File: config.mk
export PLATFORM = asap7
export DESIGN_NAME = seg_frame_reader
export DESIGN_NICKNAME = d
export VERILOG_FILES = /design/src/rtl/seg_display_pkg.sv /design/src/rtl/seg_pattern_to_bcd.sv /design/src/rtl/seg_frame_reader.sv
export SDC_FILE = /design/constraint.sdc
export NUM_CORES = 1
export LEC_CHECK = 0
export BUFFER_PORTS_ARGS = -buffer_cell BUFx3_ASAP7_75t_R
export CORE_MARGIN = 1.2
export CORE_UTILIZATION = 58
export CORNER = BC
export CTS_CLUSTER_SIZE = 10
export DETAILED_ROUTE_END_ITERATION = 10
export GPL_TIMING_DRIVEN = 0
export PLACE_DENSITY = 0.78
export SETUP_SLACK_MARGIN = 40.0
export SLEW_MARGIN = 20
export SYNTH_ARGS = -nofsm -noshare
export SYNTH_HDL_FRONTEND = slang
export SYNTH_SLANG_ARGS = --single-unit
File: constraint.sdc
# times in ps, capacitances in fF
create_clock -name clk -period 240 [get_ports clk]
set_input_delay 36 -clock clk [delete_from_list [all_inputs] [get_ports clk]]
set_output_delay 36 -clock clk [all_outputs]
set_load 1 [all_outputs]
File: src/rtl/seg_display_pkg.sv
// Shared 7-segment constants for the display driver and reader, plus reader FSM states.
// Latency: none (package only).
// Backpressure: not applicable.
package seg_display_pkg;

    localparam logic [6:0] SEG_0     = 7'h40;
    localparam logic [6:0] SEG_1     = 7'h79;
    localparam logic [6:0] SEG_2     = 7'h24;
    localparam logic [6:0] SEG_3     = 7'h30;
    localparam logic [6:0] SEG_4     = 7'h19;
    localparam logic [6:0] SEG_5     = 7'h12;
    localparam logic [6:0] SEG_6     = 7'h02;
    localparam logic [6:0] SEG_7     = 7'h78;
    localparam logic [6:0] SEG_8     = 7'h00;
    localparam logic [6:0] SEG_9     = 7'h18;
    localparam logic [6:0] SEG_BLANK = 7'h7F;

    localparam logic [3:0] BCD_INVALID = 4'hF;

    typedef enum logic {
        S_WAIT = 1'b0,
        S_HOLD = 1'b1
    } rd_state_t;

endpackage

File: src/rtl/seg_pattern_to_bcd.sv
// Maps an active-low a..g segment pattern back to BCD with blank/invalid flags.
// Latency: combinational.
// Backpressure: none.
module seg_pattern_to_bcd
    import seg_display_pkg::*;
(
    input  logic [6:0] pattern,
    output logic [3:0] value,
    output logic       blank,
    output logic       invalid
);

    always_comb begin
        value   = 4'd0;
        blank   = 1'b0;
        invalid = 1'b0;
        case (pattern)
            SEG_0:     value = 4'd0;
            SEG_1:     value = 4'd1;
            SEG_2:     value = 4'd2;
            SEG_3:     value = 4'd3;
            SEG_4:     value = 4'd4;
            SEG_5:     value = 4'd5;
            SEG_6:     value = 4'd6;
            SEG_7:     value = 4'd7;
            SEG_8:     value = 4'd8;
            SEG_9:     value = 4'd9;
            SEG_BLANK: blank = 1'b1;
            default: begin
                value   = BCD_INVALID;
                invalid = 1'b1;
            end
        endcase
    end

endmodule

File: src/rtl/seg_frame_reader.sv
// Debounces a scanned 7-seg bus and publishes whole decoded frames; DP capture under SEG_FRAME_READER_DP_EN.
// Latency: capture on the (STABLE_CYCLES+1)th stable edge; publish one edge after the last digit is captured.
// Backpressure: none; the bus is observed passively and frame_valid is a one-cycle pulse.
module seg_frame_reader
    import seg_display_pkg::*;
#(
    parameter int NUM_DIGITS    = 4,
    parameter int STABLE_CYCLES = 4
) (
    input  logic                    clk,
    input  logic                    rst,
    input  logic [7:0]              seg_in,
    input  logic [NUM_DIGITS-1:0]   dig_sel,
    output logic [4*NUM_DIGITS-1:0] value_out,
    output logic [NUM_DIGITS-1:0]   blank_out,
    output logic [NUM_DIGITS-1:0]   dp_out,
    output logic                    err_out,
    output logic                    frame_valid
);

    localparam int CW = $clog2(STABLE_CYCLES) + 1;
    localparam int IW = (NUM_DIGITS > 1) ? $clog2(NUM_DIGITS) : 1;
    localparam logic [CW-1:0] CNT_TOP = CW'(STABLE_CYCLES - 1);

    logic [7:0]              seg_q;
    logic [NUM_DIGITS-1:0]   sel_q;
    logic [CW-1:0]           cnt;
    logic                    in_chg;
    logic                    stable;
    logic                    capture;
    logic                    full;
    logic [IW-1:0]           idx;
    rd_state_t               state, state_nxt;

    logic [NUM_DIGITS-1:0]   mask;
    logic [NUM_DIGITS-1:0]   err_slot;
    logic [NUM_DIGITS-1:0]   blank_slot;
    logic [4*NUM_DIGITS-1:0] value_slot;

    logic [3:0]              dec_value;
    logic                    dec_blank;
    logic                    dec_invalid;

    // cnt tracks how long the registered copy has been steady, so it is judged against the incoming sample
    assign in_chg = ({seg_in, dig_sel} != {seg_q, sel_q});
    assign stable = (cnt == CNT_TOP) && $onehot(sel_q);
    assign full   = &mask;

    always_ff @(posedge clk) begin
        if (rst) begin
            seg_q <= '0;
            sel_q <= '0;
            cnt   <= '0;
        end else begin
            seg_q <= seg_in;
            sel_q <= dig_sel;
            if (in_chg || !$onehot(dig_sel))
                cnt <= '0;
            else if (cnt != CNT_TOP)
                cnt <= cnt + CW'(1);
        end
    end

    always_comb begin
        idx = '0;
        for (int k = 0; k < NUM_DIGITS; k++)
            if (sel_q[k]) idx = IW'(k);
    end

    seg_pattern_to_bcd u_dec (
        .pattern (seg_q[6:0]),
        .value   (dec_value),
        .blank   (dec_blank),
        .invalid (dec_invalid)
    );

    always_ff @(posedge clk) begin
        if (rst) state <= S_WAIT;
        else     state <= state_nxt;
    end

    always_comb begin
        state_nxt = state;
        case (state)
            S_WAIT:  if (stable)  state_nxt = S_HOLD;
            S_HOLD:  if (!stable) state_nxt = S_WAIT;
            default: state_nxt = S_WAIT;
        endcase
    end

    always_comb begin
        capture = (state == S_WAIT) && stable;
    end

    // Publish clears mask/errors first; a same-edge capture then lands in the fresh frame
    always_ff @(posedge clk) begin
        if (rst) begin
            mask        <= '0;
            err_slot    <= '0;
            blank_slot  <= '0;
            value_slot  <= '0;
            value_out   <= '0;
            blank_out   <= '0;
            err_out     <= 1'b0;
            frame_valid <= 1'b0;
        end else begin
            frame_valid <= full;
            if (full) begin
                value_out <= value_slot;
                blank_out <= blank_slot;
                err_out   <= |err_slot;
                mask      <= '0;
                err_slot  <= '0;
            end
            if (capture) begin
                mask[idx]              <= 1'b1;
                err_slot[idx]          <= dec_invalid;
                blank_slot[idx]        <= dec_blank;
                value_slot[idx*4 +: 4] <= dec_value;
            end
        end
    end

`ifdef SEG_FRAME_READER_DP_EN
    logic [NUM_DIGITS-1:0] dp_slot;

    always_ff @(posedge clk) begin
        if (rst) begin
            dp_slot <= '0;
            dp_out  <= '0;
        end else begin
            if (full)    dp_out       <= dp_slot;
            if (capture) dp_slot[idx] <= ~seg_q[7];
        end
    end
`else
    assign dp_out = '0;
`endif

endmodule

# == After elaboration in Yosys (flattened, before gate mapping) ==
# Index checks and enable logic that the tools add are counted.
# totals
rom_bits,0
word_cells,70
in_bits,14
register_bits,66
ramBits,0
latchBits,0
mem_count,0
# op_classes
magnitude_cmp,2
n_reduce_logical,11
muxes,18
n_mul,0
n_eq_ne,15
n_shift,2
bitwise_logic,2
n_div,0
add_sub_neg,8
# op_table
op,count
4-bit one-hot mux with 10 select lines,1
4-bit negation with 34-bit output,1
4-bit by 34-bit variable shift with 16-bit output (first input constant),1
4-bit by 34-bit indexed part select with 16-bit output,1
7-bit == test (second input constant),4
4-bit 2-to-1 mux,6
7-bit by 5-bit == test with 1-bit output (second input constant),3
16-bit bitwise mux,1
7-bit by 6-bit == test with 1-bit output (second input constant),2
12-bit != test,1
11-bit OR reduction,1
1-bit by 1-bit adder with 2-bit output,4
4-bit bitwise mux,2
7-bit by 2-bit == test with 1-bit output (second input constant),1
7-bit zero test,1
2-bit by 2-bit adder with 3-bit output,2
3-bit by 1-bit == test with 1-bit output (second input constant),2
1-bit 2-to-1 mux,5
2-bit 2-to-1 mux,2
4-bit OR,1
4-bit AND reduction,1
2-bit OR reduction,2
4-bit OR reduction,1
3-bit by 1-bit adder with 3-bit output (second input constant),1
other kinds (9),11

# == Logic depth before layout (Yosys ltp) ==
# Gate-level depths: netlist of the first run.
# logic_depth
depth_word,9
mapped_depth,7
mapped_depth_nobuf,6

# == By module ==
# From an unflattened synthesis of the first run, not the netlist that was laid out.
# unflattened
cells_unflattened,359
hier_area_um2,47.268
# by_module_without_submodules
mod,area_per_inst_um2,cells_each,n_inst
seg_frame_reader,41.801,309,1
seg_pattern_to_bcd,5.468,50,1

# == Worst setup path before layout of the first run ==
# Ideal clock, no wire load.
# synth_path
path_kind,flip-flop to flip-flop
start,reg seg_q[5]
end,reg value_slot[1]
required_time_ps,229.8
t_arrival_ps,194.9
setup_slack_ps,34.9
stages_incl_launch_ff,8
synth_period_minus_slack_ps,205.1
setup_ps,10.2
path_cell_list,DFFHQNx1 > BUFx12f > NOR3x2 > AND5x2 > AO211x2 > NOR3x2 > AO221x2 > OA211x2
# synth_between
elab_chain_cells,5
# synth_lines
item,line_no,source
from (decl),seg_frame_reader.sv:25,logic [7:0] seg_q;
from (signal assigned),seg_frame_reader.sv:55,seg_q <= seg_in;
7-bit == test,seg_pattern_to_bcd.sv:17,case (pattern)
2-bit OR reduction (no source line),-,
4-bit one-hot mux with 10 select lines *,seg_pattern_to_bcd.sv:17,
4-bit by 34-bit indexed part select with 16-bit output *,seg_frame_reader.sv:119,value_slot[idx*4 +: 4] <= dec_value;
16-bit bitwise mux *,seg_frame_reader.sv:119,
"to (signal, indexed assignment)",seg_frame_reader.sv:119,
to (decl),seg_frame_reader.sv:38,logic [4*NUM_DIGITS-1:0] value_slot;
# Every way passes the cells marked *; elsewhere a longest branch is shown, timed or not.
# A chain may end at the register's enable or synchronous reset.

# == Worst setup path after layout of the first run ==
# layout_path
start,reg seg_q[2]
end,reg value_slot[5]
# The elaborated chain is that of the path after synthesis.

==> impl_metrics.json, run 1 <==
{
  "clock_latency_ps": 46,
  "m4_length_um": 71,
  "routedWlPerCell_um": 1.60,
  "grt_pass1_wl_mm": 1.23,
  "fin_total_pwr_w": 0.000821,
  "final_common_cell": "DFFHQNx1",
  "io_buffers": 34,
  "wl_um": 751,
  "setup.worst_path.end_class": "flip-flop",
  "tns_ps": 0,
  "gp_congestion": 0.533,
  "drive_above_1_share_pct": 47.7,
  "max_clock_freq_mhz": 5000,
  "worst_ep_arrival_time_ps": 246,
  "nFillCells": 394,
  "cap_viol_max_count": 0,
  "start_util_pct": 59.6,
  "grtUsagem4_pct": 2.60,
  "path_cells": "BUFx6f -> AND4x1 -> AND4x1 -> AO211x2 -> NOR3x2 -> AO221x2 -> OA211x2",
  "yosysWarnings": 1,
  "rsz0062_at_grt": "yes",
  "cp-start-kind": "flip-flop",
  "wl_m2_um": 291,
  "post-route-period-util_pct": 83.4,
  "overflow": 0,
  "synth.yosys.seq_area_share_pct": 42.7,
  "hp-start": "dig_sel[0]",
  "pin_count": 40,
  "use_m3_pct": 15.4,
  "grt_pass1_vias": 2823,
  "clk_pin_slew_worst_paths_ps": 25,
  "grtUsageTotal_pct": 7.56,
  "wl_m3_um": 365,
  "top_usage_layer": "M2",
  "most-common-layout-cells": "DFFHQNx1 (64), BUFx3 (45), NAND2x1 (41), INVx1 (38), BUFx2 (36)",
  "die-area_um2": 126,
  "worstPathMaxFanout": 8,
  "n_antenna_cell": 0,
  "peakVddDrop_mv": 4.38,
  "syn_inst": 331,
  "grt_max_degree": 12,
  "startpoint": "seg_q[2]",
  "relSlewSlack_pct": 78.6,
  "die_x_um": 11.2,
  "maxSlewViolCount": 0,
  "hold_viol": 0,
  "synth.distinct_cells": 38,
  "die_y_um": 11.2,
  "nNetsFinal": 414,
  "cp_slowest_stage_delay_ps": 42,
  "root_buffer": "BUFx2",
  "p_leak_nw": 37.4,
  "hpwl_um": 542,
  "path_class": "flip-flop to flip-flop",
  "h-tree-depth": 3,
  "run_status": "finished clean",
  "drt-pass1-iter-count": 4,
  "vias_per_cell": 6.31,
  "powerDensity_nw_per_um2": 15300,
  "fin_skew_ps": 3.47,
  "vias": 2959,
  "avgSynthCellArea_um2": 0.136,
  "first_iter_violations": 96,
  "crit_top_cell": "AND4x1",
  "setup_viol": 0,
  "slowest_stage": "DFFHQNx1",
  "ys_ff_latch": 66,
  "synthFlopType": "DFFHQNx1",
  "fp-row-count": 32,
  "core_area_um2": 75.6,
  "cts_tree": "done",
  "synthesis.area_um2": 45.0,
  "async_flop_share_pct": 0,
  "r2r_start": "seg_q[2]",
  "clkSinkCount": 66,
  "drc": 0,
  "area.growth.synth_to_final_pct": 19.1,
  "grtUsagem2_pct": 15.9,
  "required_ps": 285,
  "ant_nets": 0,
  "hold_class": "input port to flip-flop",
  "fin_util_pct": 70.9,
  "final.min_clock_period_ps": 200,
  "cts_buffer_depth": 2,
  "tightest_slew_ps": 68.5,
  "cts_buffers": 9
}
[kinds of logic (layout without fill, tap and decap cells)]
kind of cell,Yosys count,in the layout,share of synthesized area (%)
AND/OR/NAND/NOR,115,115,25.2
buffers and inverters,66,137,9.61
flip-flops,66,66,42.7
XOR/XNOR,11,11,3.92
other,1,4,0.0971
AO/OA/AOI/OAI,72,72,18.5
[worst paths after layout]
check	endpoint	slack, ps	cells past startpoint
min	sel_q[0]	2	2
max	value_slot[5]	40	7
max reg2reg	value_slot[5]	40	7
min reg2reg	err_out	41	1
[metal layers]
metal / share of wire [%] / vias to the layer above
M1: - / 1245
M2: 39 / 1541
M3: 49 / 150
M4: 9.5 / 23
M5: 2.9 / 0
M6: 0 / 0
M7: 0 / -
[layout make-up]
type	count	area (um^2)	area share, %
multi-input cells	198	21.5	40.0
repair buffers	55	4.74	8.84
tie cells	4	0.175	0.326
flip-flops and latches	66	19.3	35.9
clock inverters	2	0.175	0.326
plain buffers	24	2.42	4.51
inverters	42	1.91	3.56
clock buffers	14	1.59	2.96
well taps	64	1.87	3.48
[state kept, by name (all words and copies together) (netlist names)]
| signal | count |
|---|---|
| blank_out | 4 |
| blank_slot | 4 |
| cnt | 3 |
| err_out | 1 |
| err_slot | 4 |
| frame_valid | 1 |
| mask | 4 |
| seg_q | 8 |
| sel_q | 4 |
| state | 1 |
| value_out | 16 |
| value_slot | 16 |
[worst max-delay path, delay by kind of cell (launching register included)]
kind / cells / cell delay (ps)
AO/OA/AOI/OAI: 3 / 79
buffers and inverters: 1 / 17
flip-flops: 1 / 42
AND/OR/NAND/NOR: 3 / 60
[what timing repair did]
item,in CTS,in global routing
hold buffers,5,4
setup buffers,5,7
endpoints found under the hold margin,8,4
setup endpoints to repair,8,9
resized for setup,2,2
pin swaps,4,8
[power by group]
part,switching (W),internal (W),total (W)
sequential,0.00000370,0.000414,0.000418
combinational,0.0000410,0.0000484,0.0000895
clock,0.000155,0.000159,0.000314
[cell usage after synthesis (all sizes together) (9+ instances only)]
cell    count  area [um^2]
BUF        24         2.45
AND2       19         1.66
AND4       12         1.30
DFFHQN     66         19.2
NOR2       13         1.14
INV        42         1.88
AO21       12         1.05
OA21       10         1.02
OR3         9        0.831
OA211      35         4.08
XNOR2      10         1.60
NAND2      42         3.67
[per-stage QoR]
stage / cell area [um^2] / hold slack (ps) / setup slack [ps] / cells
final: 53.6 / 2.27 / 39.8 / 469
after global routing: 53.6 / 0.123 / 37.6 / 469
after CTS: 52.6 / 0.243 / 39.1 / 458
after detailed placement: 50.0 / 40.8 / 25.3 / 432
after global placement: 50.0 / 40.3 / 28.3 / 432
after floorplan: 45.2 / 38.2 / 40.4 / 334
(Power assumes the default switching activity.)
==> run 2, diff against run 1 <==
- clock period: 240 -> 190 ps (I/O delays scaled with it)
==> impl_metrics.json, run 2 (synthesis results as in run 1) <==
{
  "nNetsFinal": 450,
  "cp_top_family": "compound AO/OA/AOI/OAI gates",
  "n_antenna_cell": 0,
  "ant_nets": 0,
  "gp_congestion": 0.558,
  "core_area_um2": 75.6,
  "setup_viol": 16,
  "hp-start": "rst",
  "routedWlPerCell_um": 1.72,
  "register_area_um2": 19.3,
  "hold_class": "input port to flip-flop",
  "drc": 0,
  "crit_top_cell": "AND4x1",
  "cp-start-kind": "flip-flop",
  "cap_viol_max_count": 0,
  "path_cells": "BUFx6f -> AND4x1 -> AND4x1 -> AO211x2 -> NOR3x2 -> AO221x2 -> OA211x2",
  "vias": 3246,
  "fin_skew_ps": 3.67,
  "cts_buffers": 9,
  "grt_pass1_wl_mm": 1.40,
  "clkSinkCount": 66,
  "die_x_um": 11.2,
  "hold_ws_ps": 3.31,
  "io_buffers": 34,
  "fin_util_pct": 79.1,
  "run_status": "finished with violations",
  "relSlewSlack_pct": 82.5,
  "place_ws_ps": -20.1,
  "pin_count": 40,
  "drt-pass1-iter-count": 4,
  "tns_ps": -66.1,
  "slowest_stage": "DFFHQNx1",
  "clk_pin_slew_worst_paths_ps": 25,
  "top_regs": "value_out: 16 flops, value_slot: 16 flops, seg_q: 8 flops",
  "area.growth.synth_to_final_pct": 32.7,
  "clock_latency_ps": 46,
  "grt_pass1_vias": 3023,
  "first_iter_violations": 118,
  "wl_m3_um": 435,
  "m4_length_um": 83,
  "powerDensity_nw_per_um2": 15800,
  "path_class": "flip-flop to flip-flop",
  "nFillCells": 343,
  "topRoutingLayerUsed": "M5",
  "peakVddDrop_mv": 4.54,
  "tightest_slew_ps": 55.9,
  "final_common_cell": "DFFHQNx1",
  "final.min_clock_period_ps": 199,
  "most-common-layout-cells": "DFFHQNx1 (62), BUFx3 (61), INVx1 (39), OA211x2 (35), BUFx2 (32)",
  "start_util_pct": 59.6,
  "rsz0062_at_grt": "yes",
  "hold_viol": 0,
  "fp-row-count": 32,
  "maxSlewViolCount": 0,
  "timing.final.ws_setup_ps": -8.72,
  "r2r_start": "seg_q[3]",
  "wl_um": 864,
  "max_clock_freq_mhz": 5030,
  "cts_buffer_depth": 2,
  "h-tree-depth": 3,
  "worst_ep_arrival_time_ps": 244,
  "vias_per_cell": 6.45,
  "grt_max_degree": 11,
  "setup.worst_path.end_class": "flip-flop",
  "wl_m2_um": 321,
  "p_leak_nw": 45.7,
  "grtUsageTotal_pct": 8.82,
  "cts_tree": "done",
  "root_buffer": "BUFx2",
  "post-route-period-util_pct": 105,
  "required_ps": 236,
  "worstPathMaxFanout": 7,
  "die-area_um2": 126,
  "hpwl_um": 564,
  "drive_above_1_share_pct": 58.3,
  "violations": "negative setup slack",
  "overflow": 0,
  "cp_slowest_stage_delay_ps": 42,
  "startpoint": "seg_q[3]",
  "worst-path-buf-inv": 1,
  "multiInputGateArea_um2": 23.6,
  "die_y_um": 11.2
}
run 2: cell types whose count changed in the layout (fill, tap and decap cells not counted), moves of 4 or more:
cell / previous run / this run
NAND2x2: 1 / 19
NAND2x1: 41 / 24
BUFx3: 45 / 61
BUFx6f: 8 / 25
BUFx2: 36 / 32
run 2: final cells by class:
class                   count  area share (%)
clock inverters             2           0.244
multi-input cells         199            39.4
clock buffers              12            1.68
well taps                  64            3.12
repair buffers             90            14.7
flip-flops and latches     66            32.3
tie cells                   4           0.293
plain buffers              24            5.08
inverters                  42            3.17
run 2: stage by stage:
stage          cell area (um^2)  power, W  instances
5_1_grt                    59.7  0.000968        503
3_5_place_dp               51.7  0.000648        432
6_report                   59.7  0.000947        503
4_1_cts                    58.4  0.000938        496
3_3_place_gp               51.7  0.000647        432
2_1_floorplan              46.8  0.000630        334
run 2: worst reg2reg max path: stages, from the launching register on:
cell and delay [ps]:
DFFHQNx1 42, BUFx6f 17, AND4x1 26, AND4x1 23, AO211x2 25, NOR3x2 11
AO221x2 31, OA211x2 24
run 2: metal layers:
layer  track usage, %  up-vias
M1                  -     1315
M2               18.7     1730
M3               18.2      173
M4               3.24       28
M5               2.83        0
M6                  0        0
M7                  0        -
run 2: final timing paths:
check                                endpoint  slack, ps  cells past startpoint
worst max-delay path            value_slot[1]         -9                      7
worst min-delay path              err_slot[2]          3                      3
worst max register to register  value_slot[1]         -9                      7
worst min register to register        err_out         41                      1
run 2: what timing repair did:
item                       in CTS  in global routing
setup endpoints to repair      52                 53
pin swaps                      18                 15
hold buffers                   13                  0
gates cloned                    6                  0
hold endpoints to repair       19                  0
setup buffers                  31                  7
gates resized for setup        27                 17
run 2: power by group:
part           switching (W)  leakage (nW)  internal, W
clock               0.000188         0.750     0.000106
combinational      0.0000564          34.0    0.0000695
sequential        0.00000415          11.0     0.000523
total               0.000248          45.7     0.000698
==> run 3, diff against run 2 <==
- RECOVER_POWER: unset -> 25
==> impl_metrics.json, run 3 (synthesis results as in run 1) <==
{
  "grt_pass1_wl_mm": 1.40,
  "relSlewSlack_pct": 82.5,
  "h-tree-depth": 3,
  "setup_viol": 16,
  "required_ps": 236,
  "use_m3_pct": 18.2,
  "cts_tree": "done",
  "top_usage_layer": "M2",
  "cap_viol_max_count": 0,
  "run_status": "finished with violations",
  "worstPathMaxFanout": 7,
  "grtUsagem2_pct": 18.7,
  "routedWlPerCell_um": 1.72,
  "fin_skew_ps": 3.67,
  "overflow": 0,
  "final_common_cell": "DFFHQNx1",
  "die_y_um": 11.2,
  "p_leak_nw": 45.6,
  "io_buffers": 34,
  "path_class": "flip-flop to flip-flop",
  "dp_cells": 432,
  "grtUsageTotal_pct": 8.82,
  "clkSinkCount": 66,
  "drc": 0,
  "die_x_um": 11.2,
  "n_antenna_cell": 0,
  "timing.final.ws_setup_ps": -8.72,
  "first_iter_violations": 118,
  "peakVddDrop_mv": 4.54,
  "setup.worst_path.end_class": "flip-flop",
  "rsz0062_at_grt": "yes",
  "place_ws_ps": -20.1,
  "top_regs": "value_out: 16 flops, value_slot: 16 flops, seg_q: 8 flops",
  "final.min_clock_period_ps": 199,
  "clk_pin_slew_worst_paths_ps": 25,
  "start_util_pct": 59.6,
  "hpwl_um": 564,
  "area.growth.synth_to_final_pct": 32.5,
  "fp-row-count": 32,
  "gp_congestion": 0.558,
  "die-area_um2": 126,
  "reg2reg_slack_ps": -9,
  "hold_viol": 0,
  "worst_ep_arrival_time_ps": 244,
  "grt_pass1_vias": 3023,
  "maxSlewViolCount": 0,
  "pin_count": 40,
  "powerDensity_nw_per_um2": 15900,
  "cts_buffer_depth": 2,
  "tightest_slew_ps": 55.9,
  "vias": 3246,
  "fin_util_pct": 79.0,
  "wl_um": 864,
  "drive_above_1_share_pct": 58.3,
  "post-route-period-util_pct": 105,
  "violations": "negative setup slack",
  "clock_latency_ps": 46,
  "grtUsagem4_pct": 3.24,
  "root_buffer": "BUFx2",
  "vias_per_cell": 6.45,
  "nNetsFinal": 450,
  "core_area_um2": 75.6,
  "stdcell_count": 503,
  "most-common-layout-cells": "DFFHQNx1 (62), BUFx3 (57), INVx1 (39), BUFx2 (36), OA211x2 (35)",
  "cts_buffers": 9,
  "nFillCells": 347,
  "max_clock_freq_mhz": 5030,
  "grt_max_degree": 11,
  "cp-start-kind": "flip-flop",
  "ant_nets": 0,
  "hold_class": "input port to flip-flop",
  "drt-pass1-iter-count": 4
}
[run 3: metal layers]
metal  up-vias  wire length, um
M6           0                0
M4          28               83
M3         173              434
M2        1730              321
M5           0               24
M1        1315                -
M7           -                0
[run 3: through the flow]
step,total power (W),hold WS [ps],TNS (ps),cell area (um^2)
after floorplan,0.000630,30.7,-36.0,46.8
after global placement,0.000647,40.1,-149,51.7
after detailed placement,0.000648,40.5,-167,51.7
after CTS,0.000938,2.62,-34.0,58.4
after global routing,0.000968,0.483,-115,59.7
final,0.000947,3.31,-66.1,59.7
[run 3: timing repair]
action	in CTS	in global routing
endpoints found under the setup margin	52	53
resized for setup	27	17
pin swaps	18	15
hold buffers	13	0
setup buffers	31	7
endpoints found under the hold margin	19	0
gates cloned	6	0
[run 3: final timing paths]
kind / startpoint / to / cells past startpoint
max: seg_q[3] / value_slot[1] / 7
min: rst / err_slot[2] / 3
max reg2reg: seg_q[3] / value_slot[1] / 7
min reg2reg: err_out / err_out / 1
[run 3: layout make-up]
type	instances	area (um^2)	share of cell area, %
Multi-Input combinational cell	199	23.6	39.5
Tie cell	4	0.175	0.293
Inverter	42	1.90	3.18
Sequential cell	66	19.3	32.3
Clock inverter	2	0.146	0.244
Buffer	24	3.03	5.08
Timing Repair Buffer	90	8.70	14.6
Clock buffer	12	1.01	1.69
Tap cell	64	1.87	3.13
[run 3: critical path, stage by stage, from the launching register on]
cell	delay (ps)
DFFHQNx1	42
BUFx6f	16
AND4x1	25
AND4x1	22
AO211x2	25
NOR3x2	11
AO221x2	31
OA211x2	24
[run 3: power by group]
part / switching [W] / internal (W)
Clock: 0.000188 / 0.000106
Sequential: 0.00000415 / 0.000523
Combinational: 0.0000564 / 0.0000695
